--- src/rtl/accum_ctrl.sv ---
// accum_ctrl: streams len operands through an external adder and accumulates
// them into a registered sum, with a sticky unsigned-overflow flag.
// Jobs can be cancelled with abort. done pulses once per completed job.
module accum_ctrl #(
  parameter int WIDTH = 32,
  parameter int LENW  = 8
) (
  input  logic             clk,
  input  logic             rst_n,
  input  logic             start,
  input  logic [LENW-1:0]  len,
  input  logic             abort,
  input  logic             din_valid,
  input  logic [WIDTH-1:0] din,
  output logic             din_ready,
  output logic [WIDTH-1:0] add_a,
  output logic [WIDTH-1:0] add_b,
  input  logic [WIDTH-1:0] add_s,
  input  logic             add_c,
  output logic             busy,
  output logic             done,
  output logic [WIDTH-1:0] sum,
  output logic             ovf
);

  typedef enum logic [1:0] {
    IDLE = 2'd0,
    ACC  = 2'd1,
    DONE = 2'd2
  } state_t;

  state_t          state;
  state_t          state_nxt;
  logic [LENW-1:0] cnt;
  logic            beat;

  // Abort blocks the stream in the same cycle, so a coincident beat is never taken.
  assign din_ready = (state == ACC) && !abort;
  assign beat      = din_ready && din_valid;

  // The external adder always sees accumulator + current operand.
  assign add_a = sum;
  assign add_b = din;

  assign busy = (state != IDLE);
  assign done = (state == DONE);

  // State register; reset returns to IDLE immediately.
  always_ff @(posedge clk or negedge rst_n) begin
    if (!rst_n) begin
      state <= IDLE;
    end else begin
      state <= state_nxt;
    end
  end

  // Next-state logic; unknown encodings fall back to IDLE.
  always_comb begin
    state_nxt = IDLE;
    case (state)
      IDLE: begin
        if (start) begin
          state_nxt = (len == '0) ? DONE : ACC;
        end else begin
          state_nxt = IDLE;
        end
      end
      ACC: begin
        if (abort) begin
          state_nxt = IDLE;
        end else if (beat && (cnt == LENW'(1))) begin
          state_nxt = DONE;
        end else begin
          state_nxt = ACC;
        end
      end
      DONE:    state_nxt = IDLE;
      default: state_nxt = IDLE;
    endcase
  end

  // Counter, accumulator and overflow flag; hold whenever no beat or control event occurs.
  always_ff @(posedge clk or negedge rst_n) begin
    if (!rst_n) begin
      cnt <= '0;
      sum <= '0;
      ovf <= 1'b0;
    end else if ((state == IDLE) && start) begin
      cnt <= len;
      sum <= '0;
      ovf <= 1'b0;
    end else if ((state == ACC) && abort) begin
      cnt <= '0;
      sum <= '0;
      ovf <= 1'b0;
    end else if (beat) begin
      cnt <= cnt - LENW'(1);
      sum <= add_s;
      ovf <= ovf | add_c;
    end
  end

endmodule

--- config.mk ---
export PLATFORM = ihp-sg13g2
export DESIGN_NAME = accum_ctrl
export DESIGN_NICKNAME = d
export VERILOG_FILES = /design/src/rtl/accum_ctrl.sv
export SDC_FILE = /design/constraint.sdc
export NUM_CORES = 1
export LEC_CHECK = 0
export BUFFER_PORTS_ARGS = -buffer_cell sg13g2_buf_2
export CAP_MARGIN = 20
export CORE_MARGIN = 35
export CORE_UTILIZATION = 47
export CTS_CLUSTER_DIAMETER = 80
export DETAILED_ROUTE_END_ITERATION = 7
export HOLD_SLACK_MARGIN = 0.08
export PLACE_DENSITY = 0.91
export REMOVE_ABC_BUFFERS = 1
export SLEW_MARGIN = 20
export SYNTH_ARGS = -nofsm -noshare
export SYNTH_HDL_FRONTEND = slang
export SYNTH_SLANG_ARGS = --single-unit
--- constraint.sdc ---
create_clock -name clk -period 1.5 [get_ports clk]
set_input_delay 0.3 -clock clk [delete_from_list [all_inputs] [get_ports clk]]
set_output_delay 0.3 -clock clk [all_outputs]
set_load 0.005 [all_outputs]
Yosys cells after proc, flatten, opt, wreduce, memory -nomap -nowiden
Index checks and enable logic that the tools add are counted.
{ "totals": {"romBits": 0, "latch_bits": 0, "inputBits": 78, "word_cells": 33, "regBits": 43, "mem_bits_rw": 0, "output_inout_bits": 100, "memories": 0} }
{ "classes": {"div_mod_pow": 0, "n_mul": 0, "muxes": 14, "shifts": 0, "n_reduce_logical": 10, "eq_ne": 3, "bitwise": 1, "add_sub_neg": 1, "magnitude_cmp": 0} }
{ "op_table": {"columns": ["operator", "count"], "rows": [
  ["$mux 32", 3],
  ["$mux 8", 3],
  ["$eq 8x1->1 const B", 1],
  ["$logic_not 8->1", 1],
  ["$mux 2", 4],
  ["$sub 8x1->8 const B", 1],
  ["$logic_and 1x1->1", 5],
  ["$pmux 2 s2", 1],
  ["$mux 1", 3],
  ["$reduce_bool 3->1", 1],
  ["$eq 2x1->1 const B", 1],
  ["$eq 2x2->1 const B", 1],
  ["$logic_not 2->1", 1],
  ["$reduce_bool 2->1", 1],
  ["$logic_not 1->1", 1],
  ["$or 1x1->1", 1]
]} }

Logic depth before layout (Yosys ltp)
Gate-level depths: netlist of the first run.
{ "logic_depth": {"depth_word": 7, "depth_mapped": 6, "mapped_depth_nobuf": 4} }

Worst setup path before layout of the first run
OpenSTA, ideal clock, no wires.
{ "synth_timing": {"kind": "input to register", "from": "in din_valid", "to": "reg cnt[5]", "required_time_ns": 1.381, "setup_time_ns": 0.119, "n_path_buf": 0, "t_arrival_ns": 0.861, "slack_ns": 0.520, "path_stages": 4, "path_cell_list": "nor2b_2 nand4_1 or3_1 nand3_1"} }
{ "synth_between": {"elab_chain_cells": 2} }
{ "synth_lines": {"columns": ["element", "line_no", "rtl"], "rows": [
  ["start, declared", "13", "input logic din_valid,"],
  ["$logic_and 1x1->1", "39", "assign beat = din_ready && din_valid;"],
  ["$reduce_bool 3->1 (no source line)", null, null],
  ["end signal, assigned", "89", "cnt <= len;"],
  ["end signal, assigned", "97", "cnt <= cnt - LENW'(1);"],
  ["end, declared", "34", "logic [LENW-1:0] cnt;"]
]} }
Every way passes these cells.
A chain may end at the register's enable or synchronous reset.

Worst setup path in the final report of the first run
{ "layout_timing": {"from": "reg state[0]", "to": "out din_ready"} }
{ "layout_between": {"elab_chain_cells": 2} }
{ "layout_lines": {"columns": ["element", "line_no", "rtl"], "rows": [
  ["start, declared", "32", "state_t state;"],
  ["start signal, assigned", "53", "state <= state_nxt;"],
  ["$eq 2x1->1", "38", "assign din_ready = (state == ACC) && !abort;"],
  ["$logic_and 1x1->1", "38", null],
  ["end, declared", "15", "output logic din_ready,"]
]} }
Every way passes these cells.

==> metrics, run 1 <==
ANT nets after route 0; RePlAce Congestion between 0.5 and 0.6; Metal3 wire len 5450 µm; CP required around 1.2 ns; initial antenna violation count 0; synthesized instance count 286; final setup fails 0; Worst Setup End Kind output port; RSZ-0062 raised after global routing no; critical path launch point type register; post-cts resize count 0; largest net degree at the start of global routing 9; Static Leak 0.251 µW; full die area around 27,000 µm²; share of cells above drive strength 1 0.365; Clock Tree Root buf_4; drt via density 5.60; final hold vios 0; Hold-fix buffers, CTS 0; CTS tree done; Final Max Slew Viols 0; fin nets 437; Sum Neg Setup Slack 0 ns; maximum clock rate 843 MHz; max-cap check violation count 0; VDD IR max 0.00285 V; sw frac 0.205; hold path depth 3; CTS Buf Count 9; Die X 164 µm; DRT Pass-1 Iters 4; sequential power share 0.661; global-route wire length before repair 16,400 µm; Metal2 WL between 6000 and 7000 µm; Logic pwr share 0.163; Skew-Pair Late Insertion Delay between 0.2 and 0.25 ns; Core Box Area 8490 µm²; count of state elements after synthesis 43; Worst-path clk slew ~0.04 ns; yosys synthesis warning count 1; Netlist Area Pre-Place 4140 µm²; slowest library cell on the worst path dfrbpq_1; num rows 24; Post CTS Setup Buffer Count 0; CTS Sinks 43; H-tree depth 3; CP Depth 4; Routed WL 12,100 µm; DRC Markers 0; Critical path buffers and inverters 2; measured slew at the worst slew-check pin between 0.2 and 0.3 ns; DP Wirelength 10,300 µm; CP Data Arrival Time 0.89 ns; Tot Pwr 2710 µW; syn_area_per_cell 14.5 µm²; part of the Yosys area used for sequential elements 0.509; Port Buffer Count 113; DR iter-0 viols 109; CP peak stage delay 0.22 ns; Boundary Pins 178; WL/cell 33.4 µm; critical path type register to output port; final worst path period need roughly 1.2 ns; max-fanout violation count 0; cells along the critical path nor2b_2 > nand2b_1 > inv_1 > buf_2; HP Class primary input to register; Int Pwr 2160 µW; net switching power 555 µW; CP top delay family simple AND/OR/NAND/NOR gates; Clock Tree Buf Depth 2; Metal4 routed WL 174 µm; Yosys cell types 27; via count 2,026; Initial Util 0.487; vias in the first global route 2,020; Die Ht 164 µm; Register-to-Register Path Depth 6; Final Skew 0.00430 ns; Syn-to-layout area delta 18.9%; Slew Limit Headroom 0.898; GRT Total Usage 0.0580; diodes inserted 0; final period utilization 0.791; num tapcells 0; grt total ovfl 0; pwr dens 552 nW/µm²; CP Max Fanout 8; clock share of power 0.177; outcome completed
## through the flow
stage / util / cells / cell area, µm² / setup WS (ns) / hold WS, ns
floorplan: - / 210 / 3530 / 0.101 / 0.285
global placement: 0.560 / 347 / 4750 / 0.305 / 0.284
detailed placement: 0.561 / 348 / 4760 / 0.216 / 0.294
CTS: 0.579 / 362 / 4920 / 0.298 / 0.235
global route: 0.579 / 362 / 4920 / 0.234 / 0.228
finish: 0.579 / 362 / 4920 / 0.314 / 0.251
## cells by family after synthesis
logic type | after synthesis | share of synthesized area
AO/OA/AOI/OAI | 45 | 0.102
XOR/XNOR | 1 | 0.00351
buffers and inverters | 117 | 0.200
flip-flops | 43 | 0.509
multiplexers | 1 | 0.00439
AND/OR/NAND/NOR | 79 | 0.181
## routing by layer
metal | up-vias | part of all wire | global-route usage
Metal2 | 936 | 0.53 | 0.138
Metal3 | 38 | 0.45 | 0.0981
Metal4 | 2 | 0.014 | 0
Metal1 | 1050 | - | -
Metal5 | - | 0.00041 | 0
## worst paths after layout
check,from,end,slack [ns]
hold / removal,add_s[25],add_a[25],0.25
setup reg to reg,state[0],add_a[10],0.31
max in group asynchronous,rst_n,add_a[26],0.76
setup / recovery,state[0],din_ready,0.31
min in group asynchronous,rst_n,add_a[0],0.30
hold reg to reg,add_a[2],add_a[2],0.30
## cells in the mapped netlist
cell type	instances	share of area
xnor2_1	1	0.0035
buf_8	2	0.011
or2_1	1	0.0022
nand2_1	11	0.019
a22oi_1	3	0.0079
or3_1	2	0.0061
a21oi_1	2	0.0044
nor2b_2	2	0.0061
buf_2	3	0.0066
nand3_1	42	0.092
nor4_2	2	0.011
nand2b_1	3	0.0066
nand4_1	2	0.0053
inv_1	41	0.054
dfrbpq_1	43	0.51
nand2_2	1	0.0026
and3_1	1	0.0031
a21o_1	1	0.0031
nor2_1	3	0.0053
nor2_2	1	0.0026
mux2_1	1	0.0044
a221oi_1	1	0.0035
buf_1	69	0.12
buf_4	2	0.0070
and2_1	5	0.011
nor4_1	3	0.0079
o21ai_1	38	0.083
## placed cells by master (no fill, tap or decap), drive strengths merged
cell,count
buf,147
inv,46
dfrbpq,43
nand3,42
o21ai,38
nand2,12
and2,5
nor4,5
nor2,4
nand2b,3
a22oi,3
nor2b,2
or3,2
nand4,2
a21oi,2
mux2,1
and3,1
a221oi,1
a21o,1
or2,1
xnor2,1
## layout make-up
| type | instances | area, µm² |
|---|---|---|
| clock inverters | 5 | 27.2 |
| inverters | 41 | 223 |
| flip-flops and latches | 43 | 2110 |
| fillers | 475 | 3570 |
| multi-input cells | 126 | 1200 |
| repair buffers | 138 | 1230 |
| clock buffers | 9 | 131 |
## worst reg2reg max path, stage delays in order, from the launching register on
cell and delay (ns):
dfrbpq_1 0.22, nor2b_2 0.22, nand2_2 0.10, buf_1 0.16
buf_1 0.11, buf_1 0.13, o21ai_1 0.11
## registers in the layout, summed over array words and instances (netlist names)
name,count
add_a,32
cnt,8
state,2
ovf,1
## power by group through the flow
stage	Clock, µW	Combinational, µW	Sequential [µW]
finish	479	442	1790
global route	537	490	1800
CTS	499	450	1790
detailed placement	0	449	1810
global placement	0	432	1810
floorplan	0	175	1800
Power figures use the tool's default switching activity.
==> run 2, diff against run 1 <==
--- a/config.mk
+++ b/config.mk
@@ -8,11 +8,11 @@
 export BUFFER_PORTS_ARGS = -buffer_cell sg13g2_buf_2
 export CAP_MARGIN = 20
 export CORE_MARGIN = 35
-export CORE_UTILIZATION = 47
+export CORE_UTILIZATION = 39
 export CTS_CLUSTER_DIAMETER = 80
 export DETAILED_ROUTE_END_ITERATION = 7
 export HOLD_SLACK_MARGIN = 0.08
-export PLACE_DENSITY = 0.91
+export PLACE_DENSITY = 0.81
 export REMOVE_ABC_BUFFERS = 1
 export SLEW_MARGIN = 20
 export SYNTH_ARGS = -nofsm -noshare
==> constraint.sdc (replaced) <==
create_clock -name clk -period 0.95 [get_ports clk]
set_input_delay 0.19 -clock clk [delete_from_list [all_inputs] [get_ports clk]]
set_output_delay 0.19 -clock clk [all_outputs]
set_load 0.005 [all_outputs]
==> metrics, run 2 (synthesis results as in run 1) <==
VDD IR max 0.0142 V (+400%); final hold vios 0 (unchanged); num rows 26 (+8.3%); cells along the critical path nor2b_2 > buf_1 > nand2b_1 > inv_1 > buf_2; Non-Filler Instances 387 (+6.9%); CP Data Arrival Time 0.79 ns (-0.10 ns); Skew-Pair Late Insertion Delay 0.22 ns (about the same); failing checks negative setup slack; Final Skew 0.00491 ns (+0.000607 ns); outcome finished, violations left; Die X 173 µm (+5.6%); Final Max Slew Viols 0 (unchanged); layer with the highest usage Metal2; max-fanout violation count 0 (unchanged); pwr dens 809 nW/µm² (+47%); measured slew at the worst slew-check pin 0.195 ns (-0.0616 ns); Worst-path clk slew 0.05 ns (about the same); initial antenna violation count 0 (unchanged); global-route wire length before repair 17,600 µm (+7.2%); grt Metal3 use 0.0993 (+0.00120); commonest cells after routing, fill and taps aside 117 x buf_2, 46 x inv_1, 42 x nand3_1, 42 x dfrbpq_1, 38 x o21ai_1; grt total ovfl 0 (unchanged); placed cell areas 4980 µm² (+4.6%); vias in the first global route 2,113 (+4.6%); critical path type register to output port; Die Ht 173 µm (+5.6%); CTS Buf Count 9 (unchanged); DRT Pass-1 Iters 4 (unchanged); full die area 29,900 µm² (+12%); WL/cell 32.6 µm (-2.4%); share of cells above drive strength 1 0.403 (+0.0385); RePlAce Congestion 0.568 (-0.14%); max reg flops 32 (unchanged); flop2flop setup slack -0.01 ns (-0.32 ns); CP top delay family flip-flops; Core Box Area 10,100 µm² (+19%); ANT nets after route 0 (unchanged); CP peak stage delay 0.20 ns (-0.02 ns); final period utilization 1.03; worst setup margin -0.0296 ns (-0.344 ns); final worst path period need 0.980 ns; CTS tree done; max-cap check violation count 0 (unchanged); Routed WL 12,600 µm (+4.4%); RSZ-0062 raised after global routing yes; Boundary Pins 178 (unchanged); most common cell after layout, fill and taps aside buf_2; Critical path buffers and inverters 3 (+1); Initial Util 0.410 (-0.0774); pre-CTS setup slack -0.0388 ns (-0.255 ns); Worst Setup End Kind output port; final setup fails 13 (+13); CTS Sinks 43 (unchanged); CP Max Fanout 3 (-5); num tapcells 0 (unchanged); Register-to-Register Path Depth 6 (unchanged); DR iter-0 viols 112 (+2.8%); drt via density 5.41 (-3.4%); diodes inserted 0 (unchanged); Port Buffer Count 113 (unchanged); worst hold slack 0.132 ns (-0.119 ns); Metal4 global-route usage 0 (unchanged); Slew Limit Headroom 0.922 (+0.0246); CP required 0.76 ns (-0.44 ns); Clock Tree Buf Depth 2 (unchanged); Inst Count DP 360 (+3.4%); slowest library cell on the worst path dfrbpq_2; Syn-to-layout area delta 34.9%; hold path depth 3 (unchanged); DRC Markers 0 (unchanged); post-route cell area 5580 µm² (+13%); Hold-fix buffers, CTS 0 (unchanged); H-tree depth 3 (unchanged); DP Wirelength 10,500 µm (+1.4%); Clock Tree Root buf_4; maximum clock rate 1020 MHz; fin nets 462 (+5.7%); Static Leak 0.326 µW (+30%); GR Layer Usage Metal2 0.121 (-0.0168); HP Class primary input to register; GRT Total Usage 0.0547 (-0.00337); CP Depth 5 (+1); critical path launch point type register; via count 2,092 (+3.3%); largest net degree at the start of global routing 9 (unchanged); Tot Pwr 4510 µW (+66%)
## run 2: stage by stage
step                utilization  TNS, ns
finish                    0.553   -0.124
global route              0.553    -2.49
CTS                       0.542   -0.505
detailed placement        0.494   -0.451
global placement          0.494  -0.0605
floorplan                     -   -11.04
## run 2: worst reg2reg max path, stage by stage (launching register included)
cell,delay [ns]
dfrbpq_2,0.20
nor2b_2,0.12
buf_2,0.10
nand2_2,0.10
buf_8,0.14
buf_16,0.09
o21ai_1,0.09
## run 2: routing by layer
metal,vias up,wire (µm)
Metal5,-,153
Metal4,10,169
Metal3,49,6050
Metal2,933,6250
Metal1,1100,-
## run 2: layout make-up
class                   count  area (µm²)
fillers                   561        4520
inverters                  41         223
clock inverters             5        27.2
repair buffers            163        1880
multi-input cells         126        1210
clock buffers               9         131
flip-flops and latches     43        2110
## run 2: final timing paths
check / from / endpoint
max in group asynchronous: rst_n / cnt[4]
worst max register to register: state[0] / add_a[27]
min in group asynchronous: rst_n / add_a[22]
worst min-delay path: add_s[7] / add_a[7]
worst min register to register: add_a[26] / add_a[26]
worst max-delay path: state[0] / din_ready
## run 2: repair_timing
action,in CTS,in global routing
setup buffers,6,7
pin swaps,5,10
gates cloned,0,0
gates resized for setup,24,5
setup endpoints to repair,30,45
## run 2: where the power goes
group	switching (µW)	total, µW	internal [µW]
registers	101	2820	2720
logic	421	930	509
clock network	397	761	364
==> run 3, diff against run 2 <==
==> constraint.sdc (replaced) <==
create_clock -name clk -period 0.95 [get_ports clk]
set_input_delay 0 -clock clk [delete_from_list [all_inputs] [get_ports clk]]
set_output_delay 0 -clock clk [all_outputs]
set_load 0.005 [all_outputs]
==> metrics, run 3 (synthesis results as in run 1) <==
final hold vios 0 (unchanged); Slew Limit Headroom 0.915 (-0.00691); largest net degree at the start of global routing 9 (unchanged); final setup fails 4 (-9); Static Leak 0.279 µW (-15%); worst setup margin -0.0159 ns (+0.0137 ns); Core Util, Final 0.651 (+0.0987); slowest library cell on the worst path dfrbpq_2; RePlAce Congestion 0.574 (+1.1%); drt via density 5.60 (+3.6%); final worst path period need 0.966 ns (-0.0137 ns); initial antenna violation count 0 (unchanged); Metal2 WL 11,200 µm (+79%); DR iter-0 viols 161 (+44%); Die X 173 µm (unchanged); full die area 29,900 µm² (unchanged); most common cell after layout, fill and taps aside buf_2; Multi-input gate area 1220 µm² (+1.4%); Clock Tree Root buf_4; max-cap check violation count 0 (unchanged); CTS Buf Count 9 (unchanged); GRT Total Usage 0.0801 (+0.0255); Worst Setup End Kind register; Inst Count DP 357 (-0.83%); Skew-Pair Late Insertion Delay 0.23 ns (about the same); HP Class primary input to register; Die Ht 173 µm (unchanged); grt total ovfl 0 (unchanged); VDD IR max 0.00790 V (-44%); Tot Pwr 4790 µW (+6.1%); placed cell areas 4930 µm² (-0.98%); Worst-path clk slew 0.05 ns (about the same); Core Box Area 10,100 µm² (unchanged); ANT nets after route 0 (unchanged); CP required 1.03 ns (+0.27 ns); Top cell by count, worst path buf_8; post-route cell area 6580 µm² (+18%); CTS Sinks 43 (unchanged); global-route wire length before repair 24,800 µm (+41%); pwr dens 728 nW/µm² (-10%); maximum clock rate 1040 MHz (+1.4%); WL/cell 40.5 µm (+24%); Final Skew 0.00914 ns (+0.00423 ns); CP Data Arrival Time 1.05 ns (+0.26 ns); worst hold slack 0.146 ns (+0.0141 ns); CP peak stage delay 0.21 ns (about the same); CP Max Fanout 8 (+5); hold path depth 5 (+2); num rows 26 (unchanged); via count 2,610 (+25%); fillers 506 (-9.8%); H-tree depth 3 (unchanged); measured slew at the worst slew-check pin 0.213 ns (+0.0173 ns); CTS tree done; share of cells above drive strength 1 0.339 (-0.0640); Final Max Slew Viols 0 (unchanged); cells along the critical path mux2_2 > nand2_2 > buf_8 > buf_8 > nand3_1 > o21ai_1; vias in the first global route 2,580 (+22%); Port Buffer Count 113 (unchanged); final period utilization 1.02 (-0.0145); DRT Pass-1 Iters 4 (unchanged); Register-to-Register Path Depth 6 (unchanged); Metal4 routed WL 877 µm (+420%); DP Wirelength 10,700 µm (+2.0%); num tapcells 0 (unchanged); DRC Markers 0 (unchanged); Metal3 wire len 6810 µm (+12%); failing checks negative setup slack; fin nets 541 (+17%); RSZ-0062 raised after global routing yes; outcome finished, violations left; diodes inserted 0 (unchanged); Initial Util 0.410 (unchanged); max-fanout violation count 0 (unchanged); Syn-to-layout area delta 58.9%; max reg flops 32 (unchanged); Boundary Pins 178 (unchanged); critical path launch point type register; register cell area after layout 2110 µm² (+0.17%); Routed WL 18,900 µm (+50%); Clock Tree Buf Depth 2 (unchanged); Non-Filler Instances 466 (+20%); commonest cells after routing, fill and taps aside 124 x buf_2, 76 x dlygate4sd3_1, 46 x inv_1; critical path type register to register
## run 3: cell types whose count changed in the layout (fill, tap and decap cells not counted), sizes merged
cell / delta
dlygate4sd3: +76
buf: +3
## run 3: what timing repair did
| action | 4_1_cts | 5_1_grt |
|---|---|---|
| gates resized for setup | 5 | 11 |
| hold buffers | 76 | 0 |
| setup buffers | 1 | 18 |
| setup endpoints to repair | 33 | 32 |
| pin swaps | 3 | 13 |
| endpoints found under the hold margin | 78 | 0 |
| gates cloned | 0 | 0 |
## run 3: path summary, 6_finish.rpt
| kind | start | to | slack [ns] |
|---|---|---|---|
| max in group asynchronous | rst_n | add_a[31] | 0.24 |
| min in group asynchronous | rst_n | add_a[27] | 0.37 |
| max reg2reg | state[0] | add_a[11] | -0.02 |
| max | state[0] | add_a[11] | -0.02 |
| min | abort | state[1] | 0.15 |
| min reg2reg | add_a[29] | add_a[29] | 0.30 |
## run 3: power breakdown
group	internal [µW]	total, µW	switching [µW]
Clock	364	802	437
Sequential	2720	2830	107
Combinational	634	1160	524
## run 3: area by class of cell
| type | count | area share |
|---|---|---|
| clock buffer | 9 | 0.0199 |
| clock inverter | 5 | 0.00414 |
| inverter | 41 | 0.0339 |
| multi-input combinational | 126 | 0.186 |
| sequential | 43 | 0.321 |
| timing repair buffer | 242 | 0.435 |
## run 3: metal layers
| metal | track usage | share of wire | vias to the layer above |
|---|---|---|---|
| Metal5 | 0 | 0 | - |
| Metal4 | 0.00760 | 0.046 | 0 |
| Metal3 | 0.107 | 0.36 | 89 |
| Metal1 | - | - | 1257 |
| Metal2 | 0.219 | 0.59 | 1264 |
## run 3: per-stage QoR
| step | setup WS (ns) | setup TNS, ns |
|---|---|---|
| global placement | 0.0185 | 0 |
| floorplan | -0.380 | -11.04 |
| detailed placement | -0.0212 | -0.128 |
| global route | -0.0657 | -0.938 |
| finish | -0.0159 | -0.0470 |
| CTS | 0.00332 | 0 |
## run 3: critical path, delay by kind of cell, from the launching register on
kind                   cells  cell delay (ns)
flip-flops                 1             0.21
buffers and inverters      2             0.18
AND/OR/NAND/NOR            2             0.15
AO/OA/AOI/OAI              1             0.08
multiplexers               1             0.20
